[src/rtl/ni_rx_buffer.sv]
// ni_rx_buffer
//   Receive-side network-interface buffer between the router local output
//   port and the ddma receive engine. Accepts flits under credit-based flow
//   control into a circular FIFO. It parses packet framing (header, size,
//   payload) and tags every stored flit with start/end-of-packet. It also
//   counts how many complete packets are held, so the ddma arbiter only
//   grants the memory bus when a whole packet can be drained.
//
// Ports
//   clock      : system clock, rising edge
//   reset      : asynchronous active-low reset
//   rx         : router presents a flit this cycle
//   data_in    : flit from router
//   credit_out : buffer can accept a flit this cycle
//   out_valid  : head flit available to ddma
//   out_data   : head flit
//   out_sop    : head flit is a header flit
//   out_eop    : head flit is the last flit of its packet
//   out_ready  : ddma consumes head flit
//   pkt_avail  : at least one complete packet is buffered
//   pkt_count  : number of complete packets buffered
//   overflow   : sticky, a flit arrived while credit_out was 0
module ni_rx_buffer #(
  parameter int FLIT_WIDTH = 16,
  parameter int DEPTH      = 8
) (
  input  logic                       clock,
  input  logic                       reset,
  input  logic                       rx,
  input  logic [FLIT_WIDTH-1:0]      data_in,
  output logic                       credit_out,
  output logic                       out_valid,
  output logic [FLIT_WIDTH-1:0]      out_data,
  output logic                       out_sop,
  output logic                       out_eop,
  input  logic                       out_ready,
  output logic                       pkt_avail,
  output logic [$clog2(DEPTH+1)-1:0] pkt_count,
  output logic                       overflow
);

  localparam int AW = $clog2(DEPTH);
  localparam int CW = $clog2(DEPTH+1);
  localparam int EW = FLIT_WIDTH + 2;

  typedef enum logic [1:0] {
    P_HEADER  = 2'd0,
    P_SIZE    = 2'd1,
    P_PAYLOAD = 2'd2
  } pstate_t;

  // Each entry is {sop, eop, flit}
  logic [EW-1:0]         mem [DEPTH];
  logic [AW-1:0]         wr_ptr;
  logic [AW-1:0]         rd_ptr;
  logic [CW-1:0]         count;
  pstate_t               pstate;
  logic [FLIT_WIDTH-1:0] remaining;

  logic                  wr_en;
  logic                  rd_en;
  logic                  tag_sop;
  logic                  tag_eop;
  logic [EW-1:0]         head;

  // Credit is derived from the registered count and the reset input, so it
  // drops the moment reset is asserted and no accepted flit can be lost.
  assign credit_out = reset && (count != CW'(DEPTH));
  assign wr_en      = rx && credit_out;
  assign out_valid  = (count != '0);
  assign rd_en      = out_valid && out_ready;

  // Storage is not reset, so the tag bits are qualified with out_valid to
  // keep out_sop/out_eop low while the FIFO is empty.
  assign head      = mem[rd_ptr];
  assign out_data  = head[FLIT_WIDTH-1:0];
  assign out_sop   = out_valid && head[FLIT_WIDTH+1];
  assign out_eop   = out_valid && head[FLIT_WIDTH];
  assign pkt_avail = (pkt_count != '0);

  // Framing tags for the flit being written, from the current parser state
  always_comb begin
    tag_sop = 1'b0;
    tag_eop = 1'b0;
    case (pstate)
      P_HEADER:  tag_sop = 1'b1;
      P_SIZE:    tag_eop = (data_in == '0);
      P_PAYLOAD: tag_eop = (remaining == FLIT_WIDTH'(1));
      default:   tag_sop = 1'b1;
    endcase
  end

  always_ff @(posedge clock) begin
    if (wr_en) begin
      mem[wr_ptr] <= {tag_sop, tag_eop, data_in};
    end
  end

  // FIFO control; pointers wrap naturally since DEPTH is a power of two
  always_ff @(posedge clock or negedge reset) begin
    if (!reset) begin
      wr_ptr    <= '0;
      rd_ptr    <= '0;
      count     <= '0;
      pkt_count <= '0;
      overflow  <= 1'b0;
    end else begin
      if (wr_en) begin
        wr_ptr <= wr_ptr + AW'(1);
      end
      if (rd_en) begin
        rd_ptr <= rd_ptr + AW'(1);
      end
      count     <= count + CW'(wr_en) - CW'(rd_en);
      pkt_count <= pkt_count + CW'(wr_en && tag_eop) - CW'(rd_en && out_eop);
      if (rx && !credit_out) begin
        overflow <= 1'b1;
      end
    end
  end

  // Packet parser, advanced only by accepted writes so dropped flits are
  // invisible to the framing.
  always_ff @(posedge clock or negedge reset) begin
    if (!reset) begin
      pstate    <= P_HEADER;
      remaining <= '0;
    end else if (wr_en) begin
      case (pstate)
        P_HEADER: begin
          pstate <= P_SIZE;
        end
        P_SIZE: begin
          remaining <= data_in;
          pstate    <= (data_in == '0) ? P_HEADER : P_PAYLOAD;
        end
        P_PAYLOAD: begin
          remaining <= remaining - FLIT_WIDTH'(1);
          if (remaining == FLIT_WIDTH'(1)) begin
            pstate <= P_HEADER;
          end
        end
        default: begin
          pstate <= P_HEADER;
        end
      endcase
    end
  end

endmodule

[config.mk]
export PLATFORM = ihp-sg13g2
export DESIGN_NAME = ni_rx_buffer
export DESIGN_NICKNAME = d
export VERILOG_FILES = /design/src/rtl/ni_rx_buffer.sv
export SDC_FILE = /design/constraint.sdc
export NUM_CORES = 1
export LEC_CHECK = 0
export BUFFER_PORTS_ARGS = -buffer_cell sg13g2_buf_2
export CAP_MARGIN = 25
export CORE_ASPECT_RATIO = 1.5
export CORE_MARGIN = 20
export CORE_UTILIZATION = 40
export CTS_CLUSTER_SIZE = 8
export DETAILED_ROUTE_END_ITERATION = 8
export GPL_TIMING_DRIVEN = 0
export PLACE_DENSITY = 0.6
export SETUP_SLACK_MARGIN = 0.2
export SYNTH_ARGS = -nofsm -noshare
export SYNTH_HDL_FRONTEND = slang
export SYNTH_SLANG_ARGS = --single-unit
export TNS_END_PERCENT = 50
[constraint.sdc]
create_clock -name clock -period 1.96 [get_ports clock]
set_clock_uncertainty 0.15 [all_clocks]
set_input_delay 0.294 -clock clock [delete_from_list [all_inputs] [get_ports clock]]
set_output_delay 0.294 -clock clock [all_outputs]
set_load 0.005 [all_outputs]
# Word-level counts from Yosys, hierarchy flattened
# Memory sizes are Yosys's and may differ from the RTL's.
# Index checks and enable logic that the tools add are counted.
[word_totals]
ramBits = 144
ff_bits = 33
n_memories = 1
[op_classes]
reduce_logical = 17
add_sub_neg = 7
eq_ne = 5
muxes = 8
[mem_list]
columns = ["name", "depth", "width", "rd", "rd_clocked_by_memory_dff", "write_ports", "line_no", "rtl"]
rows = [
  ["mem", 8, 18, 1, 0, 1, "53", "logic [EW-1:0] mem [DEPTH];"],
]
[ops]
columns = ["cell", "count"]
rows = [
  ["$pmux W16 S2", 1],
  ["$eq A16 B1 Y1 const B", 1],
  ["$logic_not A16 Y1", 1],
  ["$sub A16 B1 Y16 const B", 1],
  ["$add A4 B1 Y4", 2],
  ["$logic_and A1 B1 Y1", 8],
  ["$reduce_bool A4 Y1", 2],
  ["$sub A4 B1 Y4", 2],
  ["$add A3 B1 Y3 const B", 2],
  ["$pmux W2 S3", 1],
  ["$mux W2", 2],
  ["$ne A4 B4 Y1 const B", 1],
  ["$reduce_and A2 Y1", 2],
  ["$mux W1", 3],
  ["$eq A2 B1 Y1 const B", 1],
  ["$eq A2 B2 Y1 const B", 1],
  ["$logic_not A2 Y1", 1],
  ["$ne A2 B2 Y1 const B", 1],
  ["$pmux W1 S2", 1],
  ["$reduce_bool A2 Y1", 1],
  ["$reduce_or A2 Y1", 1],
  ["$logic_not A1 Y1", 1],
]

# Longest topological paths before layout
# Gate-level depths: netlist of run 1.
[logic_depth]
word_depth = 6
ltp_mapped = 10
ltp_nobuf = 6

# Least setup slack after synthesis of run 1
# Ideal clock, no wire load.
[synth_timing]
kind = "register to output"
startpoint = "register rd_ptr[0]"
endpoint = "output out_data[0]"
required_time_ns = 1.516
slack_ns = 0.432
arrival_ns = 1.084
n_path_buf = 3
stages_incl_launch_ff = 6
path_cell_list = "dfrbpq_1 > buf_2 > buf_2 > buf_2 > mux4_1 > mux2_1"
[synth_via]
elab_chain_len = 1
[synth_lines]
columns = ["element", "line_no", "rtl"]
rows = [
  ["from (decl)", "55", "logic [AW-1:0] rd_ptr;"],
  ["from (signal assigned)", "112", "rd_ptr <= rd_ptr + AW'(1);"],
  ["$mem_v2 Z8 W18", "-", ""],
  ["to (decl)", "33", "output logic [FLIT_WIDTH-1:0] out_data,"],
]
# Every way passes these cells.

# Final worst setup path of run 1
[layout_timing]
startpoint = "register rd_ptr[0]"
endpoint = "output out_data[3]"
# Same word-level chain as after synthesis.

==> flow_metrics.tcl, run 1 <==
set metrics [dict create \
    syn_area_per_cell_sq_um 23.8 \
    vias 5727 \
    via_per_inst 5.89 \
    grt_max_degree 17 \
    yosysWarnings 1 \
    first_iter_violations 290 \
    place_area_sq_um 17300 \
    fin_area_sq_um 19900 \
    power.net_switching_uw 3490 \
    worst_ir_drop_vdd_uv 6440 \
    cp_data_arrival_time_ns 1.43 \
    violations "fanout limit" \
    gp_congestion 0.471 \
    yosysSeqAreaShare 0.556 \
    hpwl_mm 22.1 \
    pin_count 46 \
    cts-buffers-inserted 49 \
    synthCells 654 \
    first_pass_iters 4 \
    cts_tree "built" \
    die-area_sq_um 56700 \
    ant_nets 0 \
    fillers 2070 \
    critical_path.max_stage_delay_ns 0.23 \
    taps 0 \
    synth_cell_types 36 \
    slowest_stage "mux4_1" \
    grt_pass1_vias 6129 \
    coreArea_sq_um 38300 \
    maxCapViolCount 0 \
    final-max-slew-violation-count 0 \
    worstSetupEndpointType "primary output" \
    reg2reg_slack_ns 0.25 \
    power_density_nw_per_um2 803 \
    drv_fanout 1 \
    critPathMostFrequentCell "buf_16" \
    p_leak_uw 1.30 \
    start_kind "flop" \
    synth.most_common_cell "dfrbpq_1" \
    row_count 63 \
    pre_cts_ws_ns -0.692 \
    grtUsageTotal 0.0726 \
    path_buf_inv 7 \
    min_period_ns 1.88 \
    n_antenna_cell 0 \
    fmax_mhz 533 \
    setup_viol 0 \
    startpoint "rd_ptr[0]$_DFFE_PN0P_" \
    period_share 0.958 \
    hold_class "primary input to flop" \
    cp_num_cells 9 \
    drive_gt1_frac 0.191 \
    pwr-share-seq 0.478 \
    die_x_microns 201 \
    cp_max_fo 8 \
    h-tree-depth 5 \
    antenna_found_initial 0 \
    synth-seq-cells 177 \
    path_delay_family "buffers and inverters" \
    drcViolationCount 0 \
    synth.largest_area_cell "dfrbpq_1" \
    crit_end "out_data[3]" \
    cp.required_ns 1.52 \
    holdWs_ns 0.0146 \
    worstReg2RegEnd "mem[6][9]$_DFFE_PP_" \
    finalHoldViolations 0 \
    cts-root-buf "buf_8" \
    grt_overflow 0 \
    synth_top_area_share 0.556 \
    clk_pin_slew_ns 0.03 \
    wirelength_mm 30.2 \
    grt_setup_unrepaired "yes" \
    synthFlopType "dfrbpq_1" \
    power_uw 16000 \
    clkPwrFrac 0.228 \
    wire_per_inst_microns 31.1 \
    start_util 0.407 \
    syn-cell-area_sq_um 15600 \
    outcome "finished, violations left" \
    final_nets 980 \
    crit_chain "buf_8, buf_16, buf_16, buf_16, buf_16, buf_2, mux4_1, mux2_1, buf_2" \
    synthTopCellsByCount "dfrbpq_1, mux2_1, o21ai_1, nand2_1, mux4_1" \
    min_from "data_in[15]" \
    r2r-start "count[1]$_DFF_PN0_" \
    critPathKind "flop to primary output" \
    grt_pass1_wl_mm 45.6 \
    area_growth_pct 27.6 \
    power_frac_comb 0.294 \
    p_int_uw 12500 \
    reg2regPathDepth 11 \
    swShare 0.219 \
    tightest_slew_ns 0.315 \
    dp_cells 882 \
    fin_ws_ns 0.0828 \
    ys_top_cells_by_area "dfrbpq_1, mux2_1, mux4_1, o21ai_1, buf_4" \
    clkLatencyLatePin_ns 0.38 \
    instances_no_fill 973 \
    die_h_microns 282 \
    cts.sinks 177 \
    relSlewSlack 0.875 \
    ctsLongestPathBuffers 3 \
    io_buffers 29 \
]
-- power groups by stage --
stage	registers (uW)	clock network (uW)	logic, uW
after floorplan	7470	0	3010
after global placement	7660	0	3900
after detailed placement	7680	0	4070
after CTS	7650	3680	4680
after global routing	7760	3850	5060
final	7630	3630	4700
-- layout make-up --
class,instances,area [sq um],share of cell area
Clock inverter,15,81.6,0.00411
Tie cell,144,1050,0.0526
Sequential cell,177,8670,0.436
Inverter,13,70.8,0.00356
Multi-Input combinational cell,397,6130,0.309
Buffer,66,945,0.0476
Clock buffer,49,1500,0.0757
Timing Repair Buffer,112,1430,0.0718
-- layer usage --
metal   global-route usage  vias up  wire length (microns)
Metal5                   0        -                     27
Metal4             0.00220        6                    595
Metal3               0.106       91                  12000
Metal2               0.189     2618                  17600
Metal1                   -     3012                      -
-- timing repair --
action	4_1_cts	5_1_grt
pin swaps	0	1
endpoints found under the setup margin	166	106
hold endpoints to repair	22	1
gates resized for setup	88	23
setup buffers	8	5
hold buffers	13	1
-- state kept, by name, indices dropped and copies added, names as in the netlist --
name       cells
count          4
mem          144
overflow       1
pkt_count      4
pstate         2
rd_ptr         3
remaining     16
wr_ptr         3
-- kinds of logic after synthesis --
family          Yosys count  synth area share
compound gates           78            0.0480
xor+xnor                 12            0.0112
flops                   177             0.556
other cells               1          0.000466
simple gates            122            0.0716
buf+inv                  79            0.0508
mux                     185             0.262
-- stage by stage --
stage / util / TNS, ns
2_1_floorplan: - / 0
3_3_place_gp: 0.441 / -2.18
3_5_place_dp: 0.452 / -77.93
4_1_cts: 0.515 / 0
5_1_grt: 0.519 / 0
6_report: 0.519 / 0
-- worst min path at each step --
stage / endpoint / slack [ns] / cells after the start
2_1_floorplan: mem[1][16]$_DFFE_PP_ / 0.11 / 2
3_3_place_gp: overflow$_DFFE_PN0P_ / 0.12 / 2
3_5_place_dp: overflow$_DFFE_PN0P_ / 0.13 / 2
4_1_cts: remaining[6]$_DFFE_PN0P_ / 0.005 / 3
5_1_grt: remaining[13]$_DFFE_PN0P_ / 0.007 / 3
6_report: mem[5][15]$_DFFE_PP_ / 0.01 / 2
-- layout by cell type, fill, tap and decap left out, types with 2 or more instances in the layout --
master,count
xnor2_1,9
buf_1,41
and2_1,9
nor4_2,2
or2_1,2
nand2b_1,9
nand4_1,5
xor2_1,3
mux2_1,148
nor2_1,12
tiehi,144
dlygate4sd3_1,14
a21o_1,4
dfrbpq_1,177
nor3_2,4
mux4_1,36
and3_1,2
o21ai_1,49
buf_16,24
nor4_1,8
buf_8,51
buf_4,33
a22oi_1,8
nor2_2,2
a21oi_1,15
nor2b_1,4
or4_1,2
nand2_1,38
nor3_1,8
inv_1,28
nand3_1,9
nand2_2,3
buf_2,64
Power figures use the tool's default switching activity.
==> inputs of run 2 (changes only) <==
==> constraint.sdc (replaced) <==
create_clock -name clock -period 1.96 [get_ports clock]
set_clock_uncertainty 0.15 [all_clocks]
set_input_delay 0.196 -clock clock [delete_from_list [all_inputs] [get_ports clock]]
set_output_delay 0.196 -clock clock [all_outputs]
set_load 0.005 [all_outputs]
==> run 2 against run 1 <==
Net effect: the flow still finishes with violations (fanout limit); global-route usage about the same; sequential power hardly changed; via count about the same; count of clock-buffer cells in the layout is the same; clock power hardly changed; critical endpoint unchanged; largest power group unchanged; highest routed layer is now Metal4.
==> flow_metrics.tcl, run 2 (synthesized netlist as in run 1, its figures left out) <==
set metrics [dict create \
    outcome "finished, violations left" \
    violations "fanout limit" \
    taps 0 \
    grt_pass1_vias 6127 \
    first_pass_iters 4 \
    area_growth_pct 27.7 \
    fmax_mhz 563 \
    top_regs "mem x144, remaining x16" \
    path_buf_inv 7 \
    ctsLongestPathBuffers 3 \
    multiInputGateArea_sq_um 6130 \
    setup_viol 0 \
    row_count 63 \
    power_density_nw_per_um2 796 \
    wl_metal2_mm 17.6 \
    drv_fanout 1 \
    pin_count 46 \
    h-tree-depth 5 \
    wire_per_inst_microns 30.9 \
    die-area_sq_um 56700 \
    wirelength_mm 30.2 \
    via_per_inst 5.87 \
    drive_gt1_frac 0.187 \
    start_util 0.407 \
    tightest_slew_ns 0.312 \
    start_kind "flop" \
    worst_ir_drop_vdd_uv 5940 \
    top_register "mem" \
    fillers 2066 \
    final_cell_mix "dfrbpq_1, mux2_1, tiehi" \
    metal3_length_mm 12.1 \
    die_x_microns 201 \
    power_uw 15800 \
    coreArea_sq_um 38300 \
    p_leak_uw 1.30 \
    tns_ns 0 \
    largest_reg_flops 144 \
    ant_nets 0 \
    drcViolationCount 0 \
    cp.required_ns 1.61 \
    hpwl_mm 22.1 \
    io_buffers 29 \
    critPathMostFrequentCell "buf_16" \
    grt_setup_unrepaired "yes" \
    antenna_found_initial 0 \
    period_share 0.906 \
    cts-buffers-inserted 49 \
    relSlewSlack 0.876 \
    critical_path.max_stage_delay_ns 0.23 \
    cts.sinks 177 \
    worstSetupEndpointType "primary output" \
    clkLatencyLatePin_ns 0.38 \
    cp_max_fo 8 \
    gp_congestion 0.471 \
    ff_latch_area_sq_um 8670 \
    final_common_cell "dfrbpq_1" \
    min_period_ns 1.78 \
    clk_pin_slew_ns 0.03 \
    grtUsageTotal 0.0723 \
    maxCapViolCount 0 \
    die_h_microns 282 \
    hold_class "primary input to flop" \
    cts_tree "built" \
    grt_pass1_wl_mm 45.5 \
    crit_chain "buf_8, buf_16, buf_16, buf_16, buf_16, buf_2, mux4_1, mux2_1, buf_2" \
    final-max-slew-violation-count 0 \
    slowest_stage "mux4_1" \
    cp_data_arrival_time_ns 1.43 \
    metal4_length_microns 546 \
    finalHoldViolations 0 \
    grt_max_degree 17 \
    first_iter_violations 303 \
    critPathKind "flop to primary output" \
    path_delay_family "buffers and inverters" \
    cts-root-buf "buf_8" \
    final_nets 984 \
    vias 5731 \
    n_antenna_cell 0 \
    grt_overflow 0 \
]
[run 2: report_power, final]
part           switching, uW  internal, uW
registers                563          7070
clock network           1190          2450
logic                   1720          2870
[run 2: tightest hold or removal path: stages]
cell and delay (ns):
buf_2 0.06, buf_1 0.14, nand3_1 0.07, nand2_1 0.05
[run 2: per-stage QoR]
| step | instances | instance area [sq um] | worst slack (ns) | hold WS [ns] | util |
|---|---|---|---|---|---|
| 4_1_cts | 969 | 19700 | 0.126 | 0.00213 | 0.514 |
| 2_1_floorplan | 797 | 16600 | 0.530 | 0.112 | - |
| 5_1_grt | 977 | 19900 | 0.157 | 0.00114 | 0.520 |
| 3_5_place_dp | 882 | 17300 | -0.594 | 0.128 | 0.452 |
| 3_3_place_gp | 826 | 16900 | -0.0247 | 0.121 | 0.441 |
| 6_report | 977 | 19900 | 0.185 | 0.0266 | 0.520 |
[run 2: metal layers]
layer / vias up / global-route usage / part of all wire
Metal5: - / 0 / 0
Metal4: 0 / 0.00220 / 0.018
Metal3: 77 / 0.106 / 0.40
Metal2: 2631 / 0.188 / 0.58
Metal1: 3023 / - / -
[run 2: what timing repair did]
action,4_1_cts,5_1_grt
setup endpoints to repair,155,105
hold buffers,19,4
pin swaps,0,1
endpoints found under the hold margin,34,1
setup buffers,4,4
resized for setup,73,28
[run 2: cell type report]
type | instances | share of cell area
flip-flops and latches | 177 | 0.436
clock buffers | 49 | 0.0756
repair buffers | 116 | 0.0755
multi-input cells | 397 | 0.308
inverters | 13 | 0.00356
plain buffers | 66 | 0.0449
clock inverters | 15 | 0.00410
tie cells | 144 | 0.0525
[run 2: final timing paths]
kind	cells after the start	slack, ns	to	from
worst max-delay path	9	0.18	out_data[3]	rd_ptr[0]$_DFFE_PN0P_
worst min-delay path	4	0.03	remaining[0]$_DFFE_PN0P_	data_in[0]
worst max register to register	11	0.30	mem[3][8]$_DFFE_PP_	count[1]$_DFF_PN0_
worst min register to register	2	0.13	overflow$_DFFE_PN0P_	overflow$_DFFE_PN0P_
max in group asynchronous	3	1.26	remaining[3]$_DFFE_PN0P_	reset
min in group asynchronous	3	0.08	remaining[0]$_DFFE_PN0P_	reset
==> inputs of run 3 (changes only) <==
CORE_UTILIZATION = 56   (was 40)
PLACE_DENSITY = 0.79   (was 0.6)
==> run 3 against run 2 <==
Net effect: the flow still finishes with violations (fanout limit); non-clock buffer count shrank 3; combinational power increased by 2%; first-iteration DRC count is 48% higher; critical path depth is 1 lower; sequential share of layout area hardly changed; register-to-register slack got worse by 0.03 ns; critical endpoint is now out_data[15].
==> flow_metrics.tcl, run 3 (synthesized netlist as in run 1, its figures left out) <==
set metrics [dict create \
    cp.required_ns 1.61 \
    hold_class "primary input to flop" \
    cts-buffers-inserted 49 \
    final_common_cell "dfrbpq_1" \
    grt_setup_unrepaired "yes" \
    hold_end "mem[2][3]$_DFFE_PP_" \
    top_regs "mem x144, remaining x16" \
    clkPwrFrac 0.227 \
    swShare 0.228 \
    gp_congestion 0.480 \
    power_density_nw_per_um2 806 \
    reg2regPathDepth 10 \
    pwr-share-seq 0.480 \
    fin_area_sq_um 19900 \
    reg2reg_slack_ns 0.27 \
    largest_reg_flops 144 \
    p_int_uw 12400 \
    fin_ws_ns 0.202 \
    die-area_sq_um 43000 \
    first_pass_iters 5 \
    cts.sinks 177 \
    ctsLongestPathBuffers 3 \
    final_nets 981 \
    grt_overflow 0 \
    violations "fanout limit" \
    taps 0 \
    p_leak_uw 0.640 \
    cts_tree "built" \
    vias 6216 \
    period_share 0.897 \
    fmax_mhz 569 \
    antenna_found_initial 0 \
    grt_pass1_wl_mm 48.4 \
    maxCapViolCount 0 \
    clk_pin_slew_ns 0.03 \
    finalHoldViolations 0 \
    hold_depth 3 \
    grt_pass1_vias 6369 \
    worstSetupEndpointType "primary output" \
    slowest_stage "mux4_1" \
    die_h_microns 244 \
    place_area_sq_um 17300 \
    h-tree-depth 5 \
    pin_count 46 \
    holdWs_ns 0.0349 \
    setup_viol 0 \
    die_x_microns 176 \
    critPathKind "flop to primary output" \
    io_buffers 29 \
    min_period_ns 1.76 \
    final_cell_mix "dfrbpq_1, mux2_1, tiehi" \
    cp_data_arrival_time_ns 1.41 \
    final-max-slew-violation-count 0 \
    first_iter_violations 449 \
    start_util 0.573 \
    postLayoutCoreUtil 0.731 \
    relSlewSlack 0.880 \
    drive_gt1_frac 0.186 \
    tightest_slew_ns 0.300 \
    cp_max_fo 8 \
    outcome "finished, violations left" \
    critPathMostFrequentCell "buf_16" \
    drv_fanout 1 \
    worst_ir_drop_vdd_uv 14100 \
    cts-root-buf "buf_8" \
    ant_nets 0 \
    wirelength_mm 32.5 \
    via_per_inst 6.38 \
    power.net_switching_uw 3660 \
    n_antenna_cell 0 \
    pre_cts_ws_ns -0.404 \
    coreArea_sq_um 27200 \
    wire_per_inst_microns 33.3 \
    clkLatencyLatePin_ns 0.37 \
    tns_ns 0 \
    r2r-start "count[1]$_DFF_PN0_" \
    top_register "mem" \
    power_frac_comb 0.293 \
    drcViolationCount 0 \
    crit_chain "buf_8, buf_16, buf_16, buf_16, buf_16, mux4_1, mux2_1, buf_2" \
    grt_max_degree 17 \
    start_kind "flop" \
    hpwl_mm 23.1 \
    critical_path.max_stage_delay_ns 0.24 \
    row_count 53 \
    min_from "data_in[3]" \
    worstReg2RegEnd "mem[1][14]$_DFFE_PP_" \
    area_growth_pct 27.6 \
    grtUsageTotal 0.102 \
]
run 3: cell count changes in the layout (fill, tap and decap cells not counted), sizes merged:
cell / change
buf: +1
dlygate4sd3: -4
run 3: per-stage QoR:
step	cells	total power (uW)
3_3_place_gp	826	11400
3_5_place_dp	882	11800
4_1_cts	970	15900
6_report	974	16000
2_1_floorplan	797	10500
5_1_grt	974	16600
run 3: repair_timing:
action / in CTS / in global routing
hold buffers: 19 / 0
pin swaps: 1 / 4
setup buffers: 5 / 4
hold endpoints to repair: 31 / 0
endpoints found under the setup margin: 149 / 138
gates resized for setup: 70 / 32
gates cloned: 0 / 0
run 3: power groups by stage:
stage | combinational [uW] | sequential, uW | clock [uW]
2_1_floorplan | 3010 | 7470 | 0
4_1_cts | 4590 | 7680 | 3630
3_5_place_dp | 4100 | 7710 | 0
6_report | 4700 | 7700 | 3650
3_3_place_gp | 3850 | 7590 | 0
5_1_grt | 5010 | 7810 | 3800
run 3: final cells by class:
class / instances / area (sq um)
tie: 144 / 1050
timing repair buffer: 113 / 1440
sequential: 177 / 8670
clock buffer: 49 / 1500
buffer: 66 / 936
multi-input combinational: 397 / 6140
fill: 1048 / 7320
inverter: 13 / 70.8
clock inverter: 15 / 81.6
run 3: routing by layer:
metal | share of wire | global-route usage | routed length (microns)
Metal3 | 0.36 | 0.129 | 11600
Metal5 | 0.00055 | 0 | 18
Metal4 | 0.054 | 0.00832 | 1770
Metal2 | 0.59 | 0.292 | 19100
run 3: worst max-delay path by stage:
stage | from | to | slack, ns | depth (start not counted)
6_report | rd_ptr[0]$_DFFE_PN0P_ | out_data[15] | 0.20 | 8
5_1_grt | rd_ptr[0]$_DFFE_PN0P_ | out_data[15] | 0.14 | 8
4_1_cts | count[1]$_DFF_PN0_ | mem[4][6]$_DFFE_PP_ | 0.12 | 10
3_5_place_dp | reset | mem[3][6]$_DFFE_PP_ | -0.40 | 13
3_3_place_gp | reset | mem[2][12]$_DFFE_PP_ | 0.03 | 10
2_1_floorplan | rd_ptr[0]$_DFFE_PN0P_ | out_data[0] | 0.53 | 5
run 3: worst max-delay path, delay by kind of cell (launching register included):
family,cells,cell delay (ns)
flops,1,0.19
buf+inv,6,0.45
mux,2,0.40
